This design was run with a modified .lib file in place of the original IHP SG13G2 PDK's. Gate delays, capacitances and power were changed (see the excerpt below), so these are not the results of the original IHP SG13G2. The PDK's .lef, .gds and wire RC files are unchanged.

**src/rtl/tetris_pkg.sv**
```systemverilog
// Constants and state encoding shared by the piece controller and the playfield/colour-mux block.
package tetris_pkg;

    localparam int unsigned BLOCK_PX = 20;
    localparam int unsigned FIELD_W  = 640;
    localparam int unsigned FIELD_H  = 480;
    localparam int unsigned SPAWN_X  = 280;

    typedef enum logic [2:0] {
        StIdle      = 3'd0,
        StSpawn     = 3'd1,
        StSettle    = 3'd2,
        StFall      = 3'd3,
        StLock      = 3'd4,
        StClearWait = 3'd5,
        StOver      = 3'd6
    } pc_state_t;

endpackage

```
**src/rtl/drop_timer.sv**
```systemverilog
// Gravity divider: counts up while not held, saturates at the current limit and reports tick.
module drop_timer #(
    parameter int unsigned DROP_DIV = 12_500_000,
    parameter int unsigned FAST_DIV = 1_250_000
) (
    input  logic iVGA_CLK,
    input  logic reset,
    input  logic clear,
    input  logic fast,
    input  logic hold,
    output logic tick
);

    logic [23:0] count;
    logic [23:0] limit;

    always_comb begin
        limit = fast ? 24'(FAST_DIV - 1) : 24'(DROP_DIV - 1);
    end

    // Compared against the live limit, so a count already past a new shorter limit fires at once.
    assign tick = (count >= limit);

    always_ff @(posedge iVGA_CLK or posedge reset) begin
        if (reset) begin
            count <= '0;
        end else if (clear) begin
            count <= '0;
        end else if (!hold && !tick) begin
            count <= count + 24'd1;
        end
    end

endmodule

```
**src/rtl/piece_controller.sv**
```systemverilog
// Falling-piece sequencer: spawn, gravity, horizontal moves, lock/clear handshake and game over.
module piece_controller
    import tetris_pkg::*;
#(
    parameter int unsigned BLOCK    = tetris_pkg::BLOCK_PX,
    parameter int unsigned SPAWN_X  = tetris_pkg::SPAWN_X,
    parameter int unsigned FIELD_H  = tetris_pkg::FIELD_H,
    parameter int unsigned DROP_DIV = 12_500_000,
    parameter int unsigned FAST_DIV = 1_250_000,
    parameter int unsigned SETTLE   = 2
) (
    input  logic       iVGA_CLK,
    input  logic       reset,
    input  logic       start,
    input  logic       key_left,
    input  logic       key_right,
    input  logic       key_down,
    input  logic       stop,
    input  logic       hit_left,
    input  logic       hit_right,
    input  logic       clear_busy,
    output logic [9:0] ref_x,
    output logic [9:0] ref_y,
    output logic       change_shape,
    output logic       lock,
    output logic       game_over,
    output logic [2:0] state
);

    pc_state_t  state_q;
    logic       left_s, left_p, right_s, right_p;
    logic       left_pend, right_pend;
    logic [7:0] settle_cnt;
    logic       from_spawn;
    logic       cw_first;

    logic left_edge, right_edge, want_left, want_right, go_left, go_right;
    logic at_floor, tick, timer_clear, timer_hold;

    assign state = state_q;

    always_comb begin
        left_edge   = left_s & ~left_p;
        right_edge  = right_s & ~right_p;
        want_left   = left_edge | left_pend;
        want_right  = right_edge | right_pend;
        go_left     = want_left & ~want_right & ~hit_left & (ref_x >= 10'(BLOCK));
        go_right    = want_right & ~want_left & ~hit_right;
        at_floor    = ({1'b0, ref_y} + 11'(BLOCK)) >= 11'(FIELD_H);
        // Outside FALL the divider is frozen; a tick lost to a move stays saturated until next FALL.
        timer_hold  = (state_q != StFall);
        timer_clear = (state_q == StSpawn) ||
                      ((state_q == StFall) && tick && !go_left && !go_right);
    end

    drop_timer #(
        .DROP_DIV (DROP_DIV),
        .FAST_DIV (FAST_DIV)
    ) u_drop_timer (
        .iVGA_CLK (iVGA_CLK),
        .reset    (reset),
        .clear    (timer_clear),
        .fast     (key_down),
        .hold     (timer_hold),
        .tick     (tick)
    );

    always_ff @(posedge iVGA_CLK or posedge reset) begin
        if (reset) begin
            state_q      <= StIdle;
            ref_x        <= 10'(SPAWN_X);
            ref_y        <= '0;
            change_shape <= 1'b0;
            lock         <= 1'b0;
            game_over    <= 1'b0;
            left_s       <= 1'b0;
            left_p       <= 1'b0;
            right_s      <= 1'b0;
            right_p      <= 1'b0;
            left_pend    <= 1'b0;
            right_pend   <= 1'b0;
            settle_cnt   <= '0;
            from_spawn   <= 1'b0;
            cw_first     <= 1'b0;
        end else begin
            left_s       <= key_left;
            left_p       <= left_s;
            right_s      <= key_right;
            right_p      <= right_s;
            change_shape <= 1'b0;
            lock         <= 1'b0;

            unique case (state_q)
                StIdle: begin
                    if (start) begin
                        state_q      <= StSpawn;
                        change_shape <= 1'b1;
                    end
                end
                StSpawn: begin
                    ref_x      <= 10'(SPAWN_X);
                    ref_y      <= '0;
                    settle_cnt <= '0;
                    from_spawn <= 1'b1;
                    left_pend  <= 1'b0;
                    right_pend <= 1'b0;
                    state_q    <= StSettle;
                end
                StSettle: begin
                    if (left_edge) left_pend <= 1'b1;
                    if (right_edge) right_pend <= 1'b1;
                    if (settle_cnt == 8'(SETTLE - 1)) begin
                        if (from_spawn && stop) begin
                            state_q   <= StOver;
                            game_over <= 1'b1;
                        end else begin
                            state_q <= StFall;
                        end
                    end else begin
                        settle_cnt <= settle_cnt + 8'd1;
                    end
                end
                StFall: begin
                    left_pend  <= 1'b0;
                    right_pend <= 1'b0;
                    if (go_left || go_right) begin
                        ref_x      <= go_left ? ref_x - 10'(BLOCK) : ref_x + 10'(BLOCK);
                        settle_cnt <= '0;
                        from_spawn <= 1'b0;
                        state_q    <= StSettle;
                    end else if (tick) begin
                        if (stop || at_floor) begin
                            state_q <= StLock;
                            lock    <= 1'b1;
                        end else begin
                            ref_y      <= ref_y + 10'(BLOCK);
                            settle_cnt <= '0;
                            from_spawn <= 1'b0;
                            state_q    <= StSettle;
                        end
                    end
                end
                StLock: begin
                    cw_first <= 1'b1;
                    state_q  <= StClearWait;
                end
                StClearWait: begin
                    left_pend  <= 1'b0;
                    right_pend <= 1'b0;
                    cw_first   <= 1'b0;
                    if (!cw_first && !clear_busy) begin
                        state_q      <= StSpawn;
                        change_shape <= 1'b1;
                    end
                end
                StOver: begin
                    game_over <= 1'b1;
                end
                default: begin
                    state_q <= StIdle;
                end
            endcase
        end
    end

endmodule

```
**config.mk**
```make
export PLATFORM = ihp-sg13g2
export DESIGN_NAME = piece_controller
export DESIGN_NICKNAME = d
export VERILOG_FILES = /design/src/rtl/tetris_pkg.sv /design/src/rtl/drop_timer.sv /design/src/rtl/piece_controller.sv
export SDC_FILE = /design/constraint.sdc
export NUM_CORES = 1
export LEC_CHECK = 0
export BUFFER_PORTS_ARGS = -buffer_cell sg13g2_buf_2
export CORE_MARGIN = 20
export CORE_UTILIZATION = 40
export DETAILED_ROUTE_END_ITERATION = 8
export LIB_FILES = /design/modified/sg13g2_stdcell_typ_1p20V_25C.lib
export PLACE_DENSITY_LB_ADDON = 0.05
export SETUP_SLACK_MARGIN = 0.3
export SLEW_MARGIN = 25
export SYNTH_ARGS = -nofsm -noshare
export SYNTH_HDL_FRONTEND = slang
export SYNTH_SLANG_ARGS = --single-unit
```
**constraint.sdc**
```tcl
create_clock -name iVGA_CLK -period 3.32 [get_ports iVGA_CLK]
set_clock_uncertainty 0.05 [all_clocks]
set_input_delay 0.664 -clock iVGA_CLK [delete_from_list [all_inputs] [get_ports iVGA_CLK]]
set_output_delay 0.664 -clock iVGA_CLK [all_outputs]
set_load 0.03 [all_outputs]
```
**ihp-sg13g2_excerpts/config.mk**
```make
# Excerpt of ihp-sg13g2/config.mk
# The design's config.mk overrides what is set with ?=.
export DONT_USE_CELLS += \
sg13g2_lgcp_1 \
sg13g2_sighold \
sg13g2_slgcp_1 \
sg13g2_dfrbp_2
export CORE_MARGIN ?= 17.5
export PLACE_DENSITY ?= 0.65
export MIN_ROUTING_LAYER    ?= Metal2
export MAX_ROUTING_LAYER    ?= Metal5
```
**ihp-sg13g2_excerpts/tech.lef**
```lef
# Excerpt of ihp-sg13g2/lef/sg13g2_tech.lef
LAYER Metal2
  TYPE ROUTING ;
  DIRECTION VERTICAL ;
  PITCH 0.48 ;
  WIDTH 0.20 ;
END Metal2
LAYER Metal3
  TYPE ROUTING ;
  DIRECTION HORIZONTAL ;
  PITCH 0.42 ;
  WIDTH 0.20 ;
END Metal3
LAYER Metal4
  TYPE ROUTING ;
  DIRECTION VERTICAL ;
  PITCH 0.48 ;
  WIDTH 0.20 ;
END Metal4
LAYER Metal5
  TYPE ROUTING ;
  DIRECTION HORIZONTAL ;
  PITCH 0.42 ;
  WIDTH 0.20 ;
END Metal5
# Excerpt of ihp-sg13g2/lef/sg13g2_stdcell.lef
SITE CoreSite
  CLASS CORE ;
  SIZE 0.48 BY 3.78 ;
END CoreSite
```
**ihp-sg13g2_excerpts/setRC.tcl**
```tcl
# Excerpt of ihp-sg13g2/setRC.tcl
# Resistance in kohm and capacitance in pF, per um of wire. Final timing uses extracted values instead.
set_layer_rc -layer Metal2 -resistance 2.53519E-03 -capacitance 1.69121E-04
set_layer_rc -layer Metal3 -resistance 1.54329E-03 -capacitance 1.82832E-04
set_layer_rc -layer Metal4 -resistance 6.31424E-04 -capacitance 1.66454E-04
set_layer_rc -layer Metal5 -resistance 6.84051E-04 -capacitance 8.57431E-05
set_wire_rc -signal -resistance 2.07259E-03 -capacitance 1.73072E-04
set_wire_rc -clock -resistance 2.48603E-03 -capacitance 1.44812E-04
```
**ihp-sg13g2_excerpts/modified/cells.lib**
```liberty
/* modified .lib (not the original values) */
/* Excerpt of the modified library that the flow read. Cells: for some kinds of gate, the type with
   the most instances after synthesis. Some cells of the worst setup path after layout are included.
   Some of that path's arcs have their delay table, with only the index points near the path's slews
   and loads. Where several tables fit an arc's edges, the slowest sets its delay; tables that set
   no delay on this path are left out. Further tables are examples, with their first few index
   points only. Everything else is left out. */
/* /design/modified/sg13g2_stdcell_typ_1p20V_25C.lib (modified) */
library (sg13g2_stdcell_typ_1p20V_25C) {
  delay_model : table_lookup;
  capacitive_load_unit (1,pf);
  leakage_power_unit : "1pW";
  time_unit : "1ns";
  voltage_unit : "1V";
  nom_voltage : 1.2;
  power_lut_template (POWER_7x7ds1) {
    variable_1 : input_transition_time;
    variable_2 : total_output_net_capacitance;
  }
  lu_table_template (TIMING_DELAY_7x7ds1) {
    variable_1 : input_net_transition;
    variable_2 : total_output_net_capacitance;
  }
  power_lut_template (passive_POWER_7x1ds1) {
    variable_1 : input_transition_time;
  }
  cell (sg13g2_a21oi_1) {
    area : 9.072;
    cell_leakage_power : 46.9356;
    pin (Y) {
      direction : "output";
      function : "!((A1*A2)+B1)";
    }
    pin (A1) {
      direction : "input";
      capacitance : 0.00262211;
    }
    pin (A2) {
      direction : "input";
      capacitance : 0.00265306;
    }
    pin (B1) {
      direction : "input";
      capacitance : 0.00250411;
    }
  }
  cell (sg13g2_a22oi_1) {
    area : 10.8486;
    pin (Y) {
      direction : "output";
      function : "!((A1*A2)+(B1*B2))";
      timing () {
        related_pin : "B2";
        timing_sense : negative_unate;
        timing_type : combinational;
        when : "(A1 * !A2)";
        cell_fall (TIMING_DELAY_7x7ds1) {
          index_1 ("0.0186, 0.0966, 0.174");
          index_2 ("0.0234, 0.039");
          values ( \
            "0.131078, 0.196388", \
            "0.173827, 0.239843", \
            "0.210658, 0.280854" \
          );
        }
      }
    }
    pin (A1) {
      direction : "input";
      capacitance : 0.00270014;
    }
    pin (A2) {
      direction : "input";
      capacitance : 0.00269325;
    }
    pin (B1) {
      direction : "input";
      capacitance : 0.00264295;
    }
    pin (B2) {
      direction : "input";
      capacitance : 0.00262339;
    }
  }
  cell (sg13g2_and2_1) {
    area : 9.072;
    cell_leakage_power : 103.208;
    pin (X) {
      direction : "output";
      function : "(A*B)";
      timing () {
        related_pin : "A";
        timing_sense : positive_unate;
        timing_type : combinational;
        cell_rise (TIMING_DELAY_7x7ds1) {
          index_1 ("0.0186, 0.0966");
          index_2 ("0.001, 0.0234");
          values ( \
            "0.0848608, 0.172905", \
            "0.126064, 0.215354" \
          );
        }
      }
    }
    pin (A) {
      direction : "input";
      capacitance : 0.00221203;
    }
    pin (B) {
      direction : "input";
      capacitance : 0.00220642;
    }
  }
  cell (sg13g2_buf_1) {
    area : 7.2576;
    cell_leakage_power : 46.3331;
    pin (X) {
      direction : "output";
      function : "A";
      timing () {
        related_pin : "A";
        timing_sense : positive_unate;
        timing_type : combinational;
        cell_fall (TIMING_DELAY_7x7ds1) {
          index_1 ("0.0186, 0.0966");
          index_2 ("0.001, 0.0234, 0.039, 0.0648");
          values ( \
            "0.063238, 0.129469, 0.171329, 0.240202", \
            "0.102578, 0.170563, 0.212502, 0.28143" \
          );
        }
      }
    }
    pin (A) {
      direction : "input";
      capacitance : 0.00212759;
    }
  }
  cell (sg13g2_dfrbpq_1) {
    area : 48.9888;
    cell_leakage_power : 331.835;
    pin (Q) {
      direction : "output";
      function : "IQ";
      timing () {
        related_pin : "CLK";
        timing_sense : non_unate;
        timing_type : rising_edge;
        cell_rise (TIMING_DELAY_7x7ds1) {
          index_1 ("0.0186, 0.0966, 0.174");
          index_2 ("0.001, 0.0234");
          values ( \
            "0.128176, 0.181676", \
            "0.158984, 0.212956", \
            "0.180033, 0.233905" \
          );
        }
      }
    }
    pin (CLK) {
      direction : "input";
      capacitance : 0.00238192;
      internal_power () {
        rise_power (passive_POWER_7x1ds1) {
          index_1 ("0.0186, 0.0966, 0.174");
          values ( \
            "0.00883744, 0.0085284, 0.00854952" \
          );
        }
      }
    }
    pin (D) {
      direction : "input";
      capacitance : 0.00122087;
    }
    pin (RESET_B) {
      direction : "input";
      capacitance : 0.00437453;
    }
    ff (IQ,IQN) {
      clear : "RESET_B'";
      clocked_on : "CLK";
      next_state : "D";
    }
  }
  cell (sg13g2_inv_1) {
    area : 5.4432;
    cell_leakage_power : 25.8313;
    pin (Y) {
      direction : "output";
      function : "!(A)";
      timing () {
        related_pin : "A";
        timing_sense : negative_unate;
        timing_type : combinational;
        cell_rise (TIMING_DELAY_7x7ds1) {
          index_1 ("0.174, 0.3294");
          index_2 ("0.001, 0.0234, 0.039");
          values ( \
            "0.0628133, 0.204508, 0.268271", \
            "0.0780415, 0.27062, 0.351046" \
          );
        }
      }
    }
    pin (A) {
      direction : "input";
      capacitance : 0.00260938;
    }
  }
  cell (sg13g2_mux2_1) {
    area : 18.144;
    cell_leakage_power : 103.462;
    pin (X) {
      direction : "output";
      function : "(!S*A0)+(S*A1)";
      timing () {
        related_pin : "A0";
        timing_sense : positive_unate;
        timing_type : combinational;
        cell_rise (TIMING_DELAY_7x7ds1) {
          index_1 ("0.0186, 0.0966");
          index_2 ("0.001, 0.0234, 0.039");
          values ( \
            "0.0769849, 0.1458, 0.189055", \
            "0.111591, 0.18073, 0.22408" \
          );
        }
      }
    }
    pin (A0) {
      direction : "input";
      capacitance : 0.00278055;
    }
    pin (A1) {
      direction : "input";
      capacitance : 0.00288461;
    }
    pin (S) {
      direction : "input";
      capacitance : 0.00505031;
    }
  }
  cell (sg13g2_nand2_1) {
    area : 7.2576;
    cell_leakage_power : 46.31;
    pin (Y) {
      direction : "output";
      function : "!(A*B)";
    }
    pin (A) {
      direction : "input";
      capacitance : 0.00297251;
    }
    pin (B) {
      direction : "input";
      capacitance : 0.00306746;
    }
  }
  cell (sg13g2_nand4_1) {
    area : 10.8864;
    pin (Y) {
      direction : "output";
      function : "!(A*B*C*D)";
      timing () {
        related_pin : "D";
        timing_sense : negative_unate;
        timing_type : combinational;
        cell_fall (TIMING_DELAY_7x7ds1) {
          index_1 ("0.0966, 0.174, 0.3294");
          index_2 ("0.001, 0.0234, 0.039");
          values ( \
            "0.141432, 0.37698, 0.536764", \
            "0.16445, 0.407467, 0.567949", \
            "0.198237, 0.46022, 0.624737" \
          );
        }
      }
    }
    pin (A) {
      direction : "input";
      capacitance : 0.00295716;
    }
    pin (B) {
      direction : "input";
      capacitance : 0.00310065;
    }
    pin (C) {
      direction : "input";
      capacitance : 0.00311994;
    }
    pin (D) {
      direction : "input";
      capacitance : 0.00308932;
    }
  }
  cell (sg13g2_nor2_1) {
    area : 7.2576;
    cell_leakage_power : 49.7541;
    pin (Y) {
      direction : "output";
      function : "!(A+B)";
      timing () {
        related_pin : "A";
        timing_sense : negative_unate;
        timing_type : combinational;
        cell_rise (TIMING_DELAY_7x7ds1) {
          index_1 ("0.0186, 0.0966");
          index_2 ("0.001, 0.0234, 0.039");
          values ( \
            "0.030622, 0.126229, 0.191768", \
            "0.0478957, 0.148949, 0.214708" \
          );
        }
      }
      internal_power () {
        related_pin : "B";
        rise_power (POWER_7x7ds1) {
          index_1 ("0.0186, 0.0966, 0.174");
          index_2 ("0.001, 0.0234");
          values ( \
            "0.00236173, 0.00280347", \
            "0.00227354, 0.00253567", \
            "0.00243646, 0.00251228" \
          );
        }
      }
    }
    pin (A) {
      direction : "input";
      capacitance : 0.00218929;
    }
    pin (B) {
      direction : "input";
      capacitance : 0.00210172;
    }
  }
  cell (sg13g2_o21ai_1) {
    area : 9.072;
    cell_leakage_power : 96.2464;
    pin (Y) {
      direction : "output";
      function : "!((A1+A2)*B1)";
      timing () {
        related_pin : "A2";
        timing_sense : negative_unate;
        timing_type : combinational;
        cell_rise (TIMING_DELAY_7x7ds1) {
          index_1 ("0.0966, 0.174");
          index_2 ("0.001, 0.0234, 0.039");
          values ( \
            "0.110751, 0.31751, 0.453242", \
            "0.136763, 0.361362, 0.497646" \
          );
        }
      }
      internal_power () {
        related_pin : "B1";
        rise_power (POWER_7x7ds1) {
          index_1 ("0.0186, 0.0966, 0.174");
          index_2 ("0.001, 0.0234, 0.039");
          values ( \
            "0.00231303, 0.00301445, 0.00300404", \
            "0.00210356, 0.00269209, 0.00274531", \
            "0.00230607, 0.00249452, 0.00268075" \
          );
        }
      }
    }
    pin (A1) {
      direction : "input";
      capacitance : 0.00300068;
    }
    pin (A2) {
      direction : "input";
      capacitance : 0.00297313;
    }
    pin (B1) {
      direction : "input";
      capacitance : 0.00285657;
    }
  }
  cell (sg13g2_or2_1) {
    area : 9.072;
    cell_leakage_power : 78.1286;
    pin (X) {
      direction : "output";
      function : "(A+B)";
      timing () {
        related_pin : "A";
        timing_sense : positive_unate;
        timing_type : combinational;
        cell_rise (TIMING_DELAY_7x7ds1) {
          index_1 ("0.0186, 0.0966, 0.174");
          index_2 ("0.001, 0.0234");
          values ( \
            "0.0479117, 0.10399", \
            "0.0795008, 0.136024", \
            "0.0998725, 0.157134" \
          );
        }
      }
    }
    pin (A) {
      direction : "input";
      capacitance : 0.00192563;
    }
    pin (B) {
      direction : "input";
      capacitance : 0.00179175;
    }
  }
  cell (sg13g2_tielo) {
    area : 7.2576;
    cell_leakage_power : 28.924;
    pin (L_LO) {
      direction : "output";
      function : "0";
    }
  }
  cell (sg13g2_xnor2_1) {
    area : 14.5152;
    cell_leakage_power : 83.7498;
    pin (Y) {
      direction : "output";
      function : "!(A^B)";
      timing () {
        related_pin : "A";
        timing_sense : non_unate;
        timing_type : combinational;
        cell_rise (TIMING_DELAY_7x7ds1) {
          index_1 ("0.0186, 0.0966");
          index_2 ("0.001, 0.0234");
          values ( \
            "0.0462367, 0.158453", \
            "0.0696471, 0.185796" \
          );
        }
      }
    }
    pin (A) {
      direction : "input";
      capacitance : 0.00511583;
    }
    pin (B) {
      direction : "input";
      capacitance : 0.00463036;
    }
  }
}
```
Results with the modified .lib:
The excerpt's cells in the synthesized netlist.
Instances and area: dfrbpq_1 (number 62, total area 3037.3 sq um); nor2_1 (number 46, total area 333.8 sq um); o21ai_1 (number 45, total area 408.2 sq um); inv_1 (number 35, total area 190.5 sq um); nand2_1 (number 34, total area 246.8 sq um); a21oi_1 (number 31, total area 281.2 sq um); buf_1 (number 19, total area 137.9 sq um); xnor2_1 (number 16, total area 232.2 sq um); a22oi_1 (number 14, total area 151.9 sq um); and2_1 (number 14, total area 127.0 sq um); nand4_1 (number 10, total area 108.9 sq um); or2_1 (number 9, total area 81.6 sq um); mux2_1 (number 4, total area 72.6 sq um); tielo (number 1, total area 7.3 sq um); types not in the excerpt (20) (number 162, total area 1821.7 sq um); total (number 502, total area 7238.9 sq um).

Worst setup path after layout, arc by arc. Extracted parasitics: loads include the wires, and delays are computed at the effective capacitance, not at the whole load.

Path kind: input -> register. Arrival at the input port: 0.6640 ns.

Arcs: buf_2 (arc A -> X, transitions fall -> fall, wire delay to the input 0.0000 ns, slew at the input 0.0001 ns, fanout 5, load capacitance 0.0157 pF, arc delay 0.0864 ns); buf_1 (arc A -> X, transitions fall -> fall, wire delay to the input 0.0002 ns, slew at the input 0.0425 ns, fanout 8, load capacitance 0.0269 pF, arc delay 0.1512 ns); o21ai_1 (arc A2 -> Y, transitions fall -> rise, wire delay to the input 0.0002 ns, slew at the input 0.1072 ns, fanout 1, load capacitance 0.0035 pF, arc delay 0.1378 ns); nand4_1 (arc D -> Y, transitions rise -> fall, wire delay to the input 0.0000 ns, slew at the input 0.1057 ns, fanout 3, load capacitance 0.0145 pF, arc delay 0.2863 ns); inv_1 (arc A -> Y, transitions fall -> rise, wire delay to the input 0.0002 ns, slew at the input 0.2520 ns, fanout 1, load capacitance 0.0033 pF, arc delay 0.0876 ns); a22oi_1 (arc B2 -> Y, transitions rise -> fall, wire delay to the input 0.0000 ns, slew at the input 0.0744 ns, fanout 7, load capacitance 0.0296 pF, arc delay 0.1874 ns); a221oi_1 (arc B1 -> Y, transitions fall -> rise, wire delay to the input 0.0004 ns, slew at the input 0.1917 ns, fanout 3, load capacitance 0.0124 pF, arc delay 0.2585 ns); buf_1 (arc A -> X, transitions rise -> rise, wire delay to the input 0.0001 ns, slew at the input 0.2213 ns, fanout 6, load capacitance 0.0258 pF, arc delay 0.2242 ns); buf_1 (arc A -> X, transitions rise -> rise, wire delay to the input 0.0005 ns, slew at the input 0.1345 ns, fanout 8, load capacitance 0.0321 pF, arc delay 0.2206 ns); nand3_1 (arc B -> Y, transitions rise -> fall, wire delay to the input 0.0003 ns, slew at the input 0.1643 ns, fanout 1, load capacitance 0.0036 pF, arc delay 0.1457 ns); a21oi_1 (arc A2 -> Y, transitions fall -> rise, wire delay to the input 0.0000 ns, slew at the input 0.0914 ns, fanout 1, load capacitance 0.0041 pF, arc delay 0.1024 ns).

Arrival time: 2.5540 ns. Data required time: 3.5557 ns. Setup slack: 1.0017 ns.

Results with the modified .lib:
==> results by group <==
STA
  – Slew Limit Fails: 0
  – Max Fclk: approximately 430 MHz
  – Slew @ Worst Pin: between 0.4 and 0.5 ns
  – Setup-failing EPs final: 0
  – Pins over their fanout limit: 1
  – Setup TNS: 0 ns
  – Fin crit period: 2.32 ns
  – PnR worst setup slack: roughly 1 ns
  – Final hold violation count: 0
  – Fin crit share: 69.8%
  – Slew HR: between 80 and 90%
  – RSZ-0062 raised after global routing: no

Place
  – Routability cong.: 0.485
  – Post-DP HPWL: 10800 um
  – IO Port Bufs: 31
  – Placement Setup Slack: 0.615 ns

Pwr
  – Peak VDD IR: 2910 uV
  – P_leak: 316 nW
  – Pwr dens: between 300 and 400 mW/mm^2
  – Final Power: around 0.0024 W

Logic synthesis
  – Cells after synthesis: 502
  – #FFs+latches synth: between 60 and 70
  – Area share of the largest cell type after synthesis: roughly two fifths
  – Yosys top cell by area: dfrbpq_1
  – Most frequent cells after synthesis: dfrbpq_1, nor2_1, o21ai_1
  – Cell with the most instances after synthesis: dfrbpq_1
  – Yosys warning count: 1
  – Top FF cell, synth: dfrbpq_1
  – Top cells by area, synth: dfrbpq_1, o21ai_1, nor2_1
  – Synth Cell Area: slightly above 0.007 sq mm
  – Synth unique cells: 34
  – Mean post-synth cell area: ~14 sq um
  – Register area share after synthesis: around two fifths

Clock network
  – H-tree Lvls: 4
  – Root buffer cell: buf_4
  – Clock buffer depth: 2
  – Worst skew pair latency: 0.39 ns
  – Clock slew at reported path FFs: ~0.04 ns
  – Hold_buf cts: 0
  – CTS tree: built
  – Clock sink count: between 60 and 70
  – CTS resizes: 0
  – CTS Buf Count: 17
  – Post-CTS Setup Inserts: 0

Min path
  – Hold Path Class: flop to flop

Global route
  – GRT Overall Usage: roughly 6.4%
  – Vias in the first global route: roughly 3600
  – Initial antenna violation count: 0
  – First-pass GRT wire length: about 23000 um
  – Largest net degree at the start of global routing: 17
  – Gr ovfl total: 0

Route
  – Routed Antenna Nets: 0
  – Drt drc: 0
  – Metal2 wire length: a little under 8000 um
  – Iter 0 DRT Violations: between 100 and 150
  – Wire per inst: around 26 um
  – Total number of vias: between 3000 and 4000
  – Pre-antenna DRT Iters: 4
  – WL Metal4: ~330 um
  – DR top layer: Metal4
  – Total length of routed wires: about 14000 um
  – Vias/cell: roughly 6.5
  – WL Metal3: approximately 6100 um

Finish
  – Ratio of cells with drive above 1 in the final layout: roughly 11%
  – Antenna cells: 0
  – Area grow syn2layout: 7.19%
  – Filler cells: 1065
  – Fin nets: about 560

Worst setup path
  – Critical path required time: about 3.6 ns
  – Critical path type: primary input to flop
  – Crit-path cells: buf_2 -> buf_1 -> o21ai_1 -> nand4_1 -> inv_1 -> a22oi_1 -> a221oi_1 -> buf_1 -> buf_1 -> nand3_1 -> a21oi_1
  – Cell mode on critical path: buf_1
  – Reg2reg setup slack: approximately 1.2 ns
  – Setup crit end kind: flop
  – CP max stage delay: between 0.2 and 0.3 ns
  – CP arrival: 2.55 ns
  – Slowest-stage cell, CP: nand4_1
  – Worst setup SP type: primary input
  – Crit Path Max Fanout: 8

Floorplanning
  – Die height: between 150 and 200 um
  – CORE AREA: ~0.017 sq mm
  – Num ports: 36
  – Site Rows: 34
  – Tapcells: 0
  – Initial Util: between 40 and 50%
  – Full die area: 0.0305 sq mm
  – Die width: roughly 170 um

Job
  – Max-cap violation count: 0

Run status
  – Violated checks: fanout limit
  – Status: finished with violations
-- cells in the final DEF (no fill, tap or decap), types with 4 or more instances in the layout --
cell / count
dfrbpq_1: 62
nor2_1: 46
o21ai_1: 45
inv_1: 35
nand2_1: 34
buf_2: 34
a21oi_1: 31
buf_1: 30
nand3_1: 29
a21o_1: 22
nand2b_1: 18
nor2b_1: 17
xnor2_1: 16
buf_8: 16
and2_1: 14
a22oi_1: 14
nor3_1: 12
nand4_1: 10
or2_1: 9
nor4_1: 8
a221oi_1: 7
and4_1: 7
or4_1: 5
a21oi_2: 4
nand3b_1: 4
mux2_1: 4
tielo: 4
-- per-stage QoR --
step | instances | cell area (sq um) | util, % | hold slack [ns]
after floorplan | 505 | 7260 | - | 0.107
after global placement | 528 | 7350 | 42.7 | 0.108
after detailed placement | 528 | 7350 | 42.7 | 0.114
after CTS | 547 | 7760 | 45.1 | 0.120
after global routing | 547 | 7760 | 45.1 | 0.129
final | 547 | 7760 | 45.1 | 0.119
-- worst max-delay path, delay by kind of cell --
family                 cells  cell delay [ns]
AOI/OAI and AO/OA          4             0.69
buffers and inverters      5             0.77
and+or+nand+nor            2             0.44
-- report_power, final --
group / total (W) / switching (W) / internal (W)
Clock: 0.000558 / 0.000205 / 0.000353
Combinational: 0.000768 / 0.000482 / 0.000286
Sequential: 0.00106 / 0.0000874 / 0.000970
-- routing by layer --
layer   vias up  global-route usage (%)
Metal5        -                       0
Metal4        0                       0
Metal3       57                    10.2
Metal2     1624                    16.3
Metal1     1859                       -
-- flip-flops by register name, indices dropped and copies added (netlist names) --
signal	count
u_drop_timer.count	24
ref_x	8
ref_y	8
settle_cnt	8
state	3
change_shape	1
cw_first	1
from_spawn	1
game_over	1
left_p	1
left_pend	1
left_s	1
lock	1
right_p	1
right_pend	1
right_s	1
-- final cells by class --
| type | count | area (sq um) | area share (%) |
|---|---|---|---|
| tie cells | 4 | 29.0 | 0.374 |
| inverters | 38 | 212 | 2.74 |
| repair buffers | 62 | 508 | 6.55 |
| clock buffers | 19 | 410 | 5.28 |
| multi-input cells | 362 | 3560 | 45.9 |
| flip-flops and latches | 62 | 3040 | 39.1 |
-- cell families after synthesis --
group,count (synthesis),share of synthesized area [%]
AND/OR/NAND/NOR,218,27.1
buffers and inverters,77,8.72
flip-flops,62,42.0
multiplexers,4,1.00
other,1,0.100
AO/OA/AOI/OAI,123,17.7
XOR/XNOR,17,3.41
-- final timing paths --
path,from,to,cells past startpoint
min reg2reg,right_s$_DFF_PP0_,right_p$_DFF_PP0_,0
max in group asynchronous,reset,settle_cnt[4]$_DFFE_PP0P_,5
min,right_s$_DFF_PP0_,right_p$_DFF_PP0_,0
max reg2reg,state[0]$_DFFE_PP0P_,u_drop_timer.count[17]$_DFFE_PP0P_,9
min in group asynchronous,reset,ref_y[4]$_DFFE_PP0P_,2
max,key_down,u_drop_timer.count[17]$_DFFE_PP0P_,11
Power figures use the tool's default switching activity.
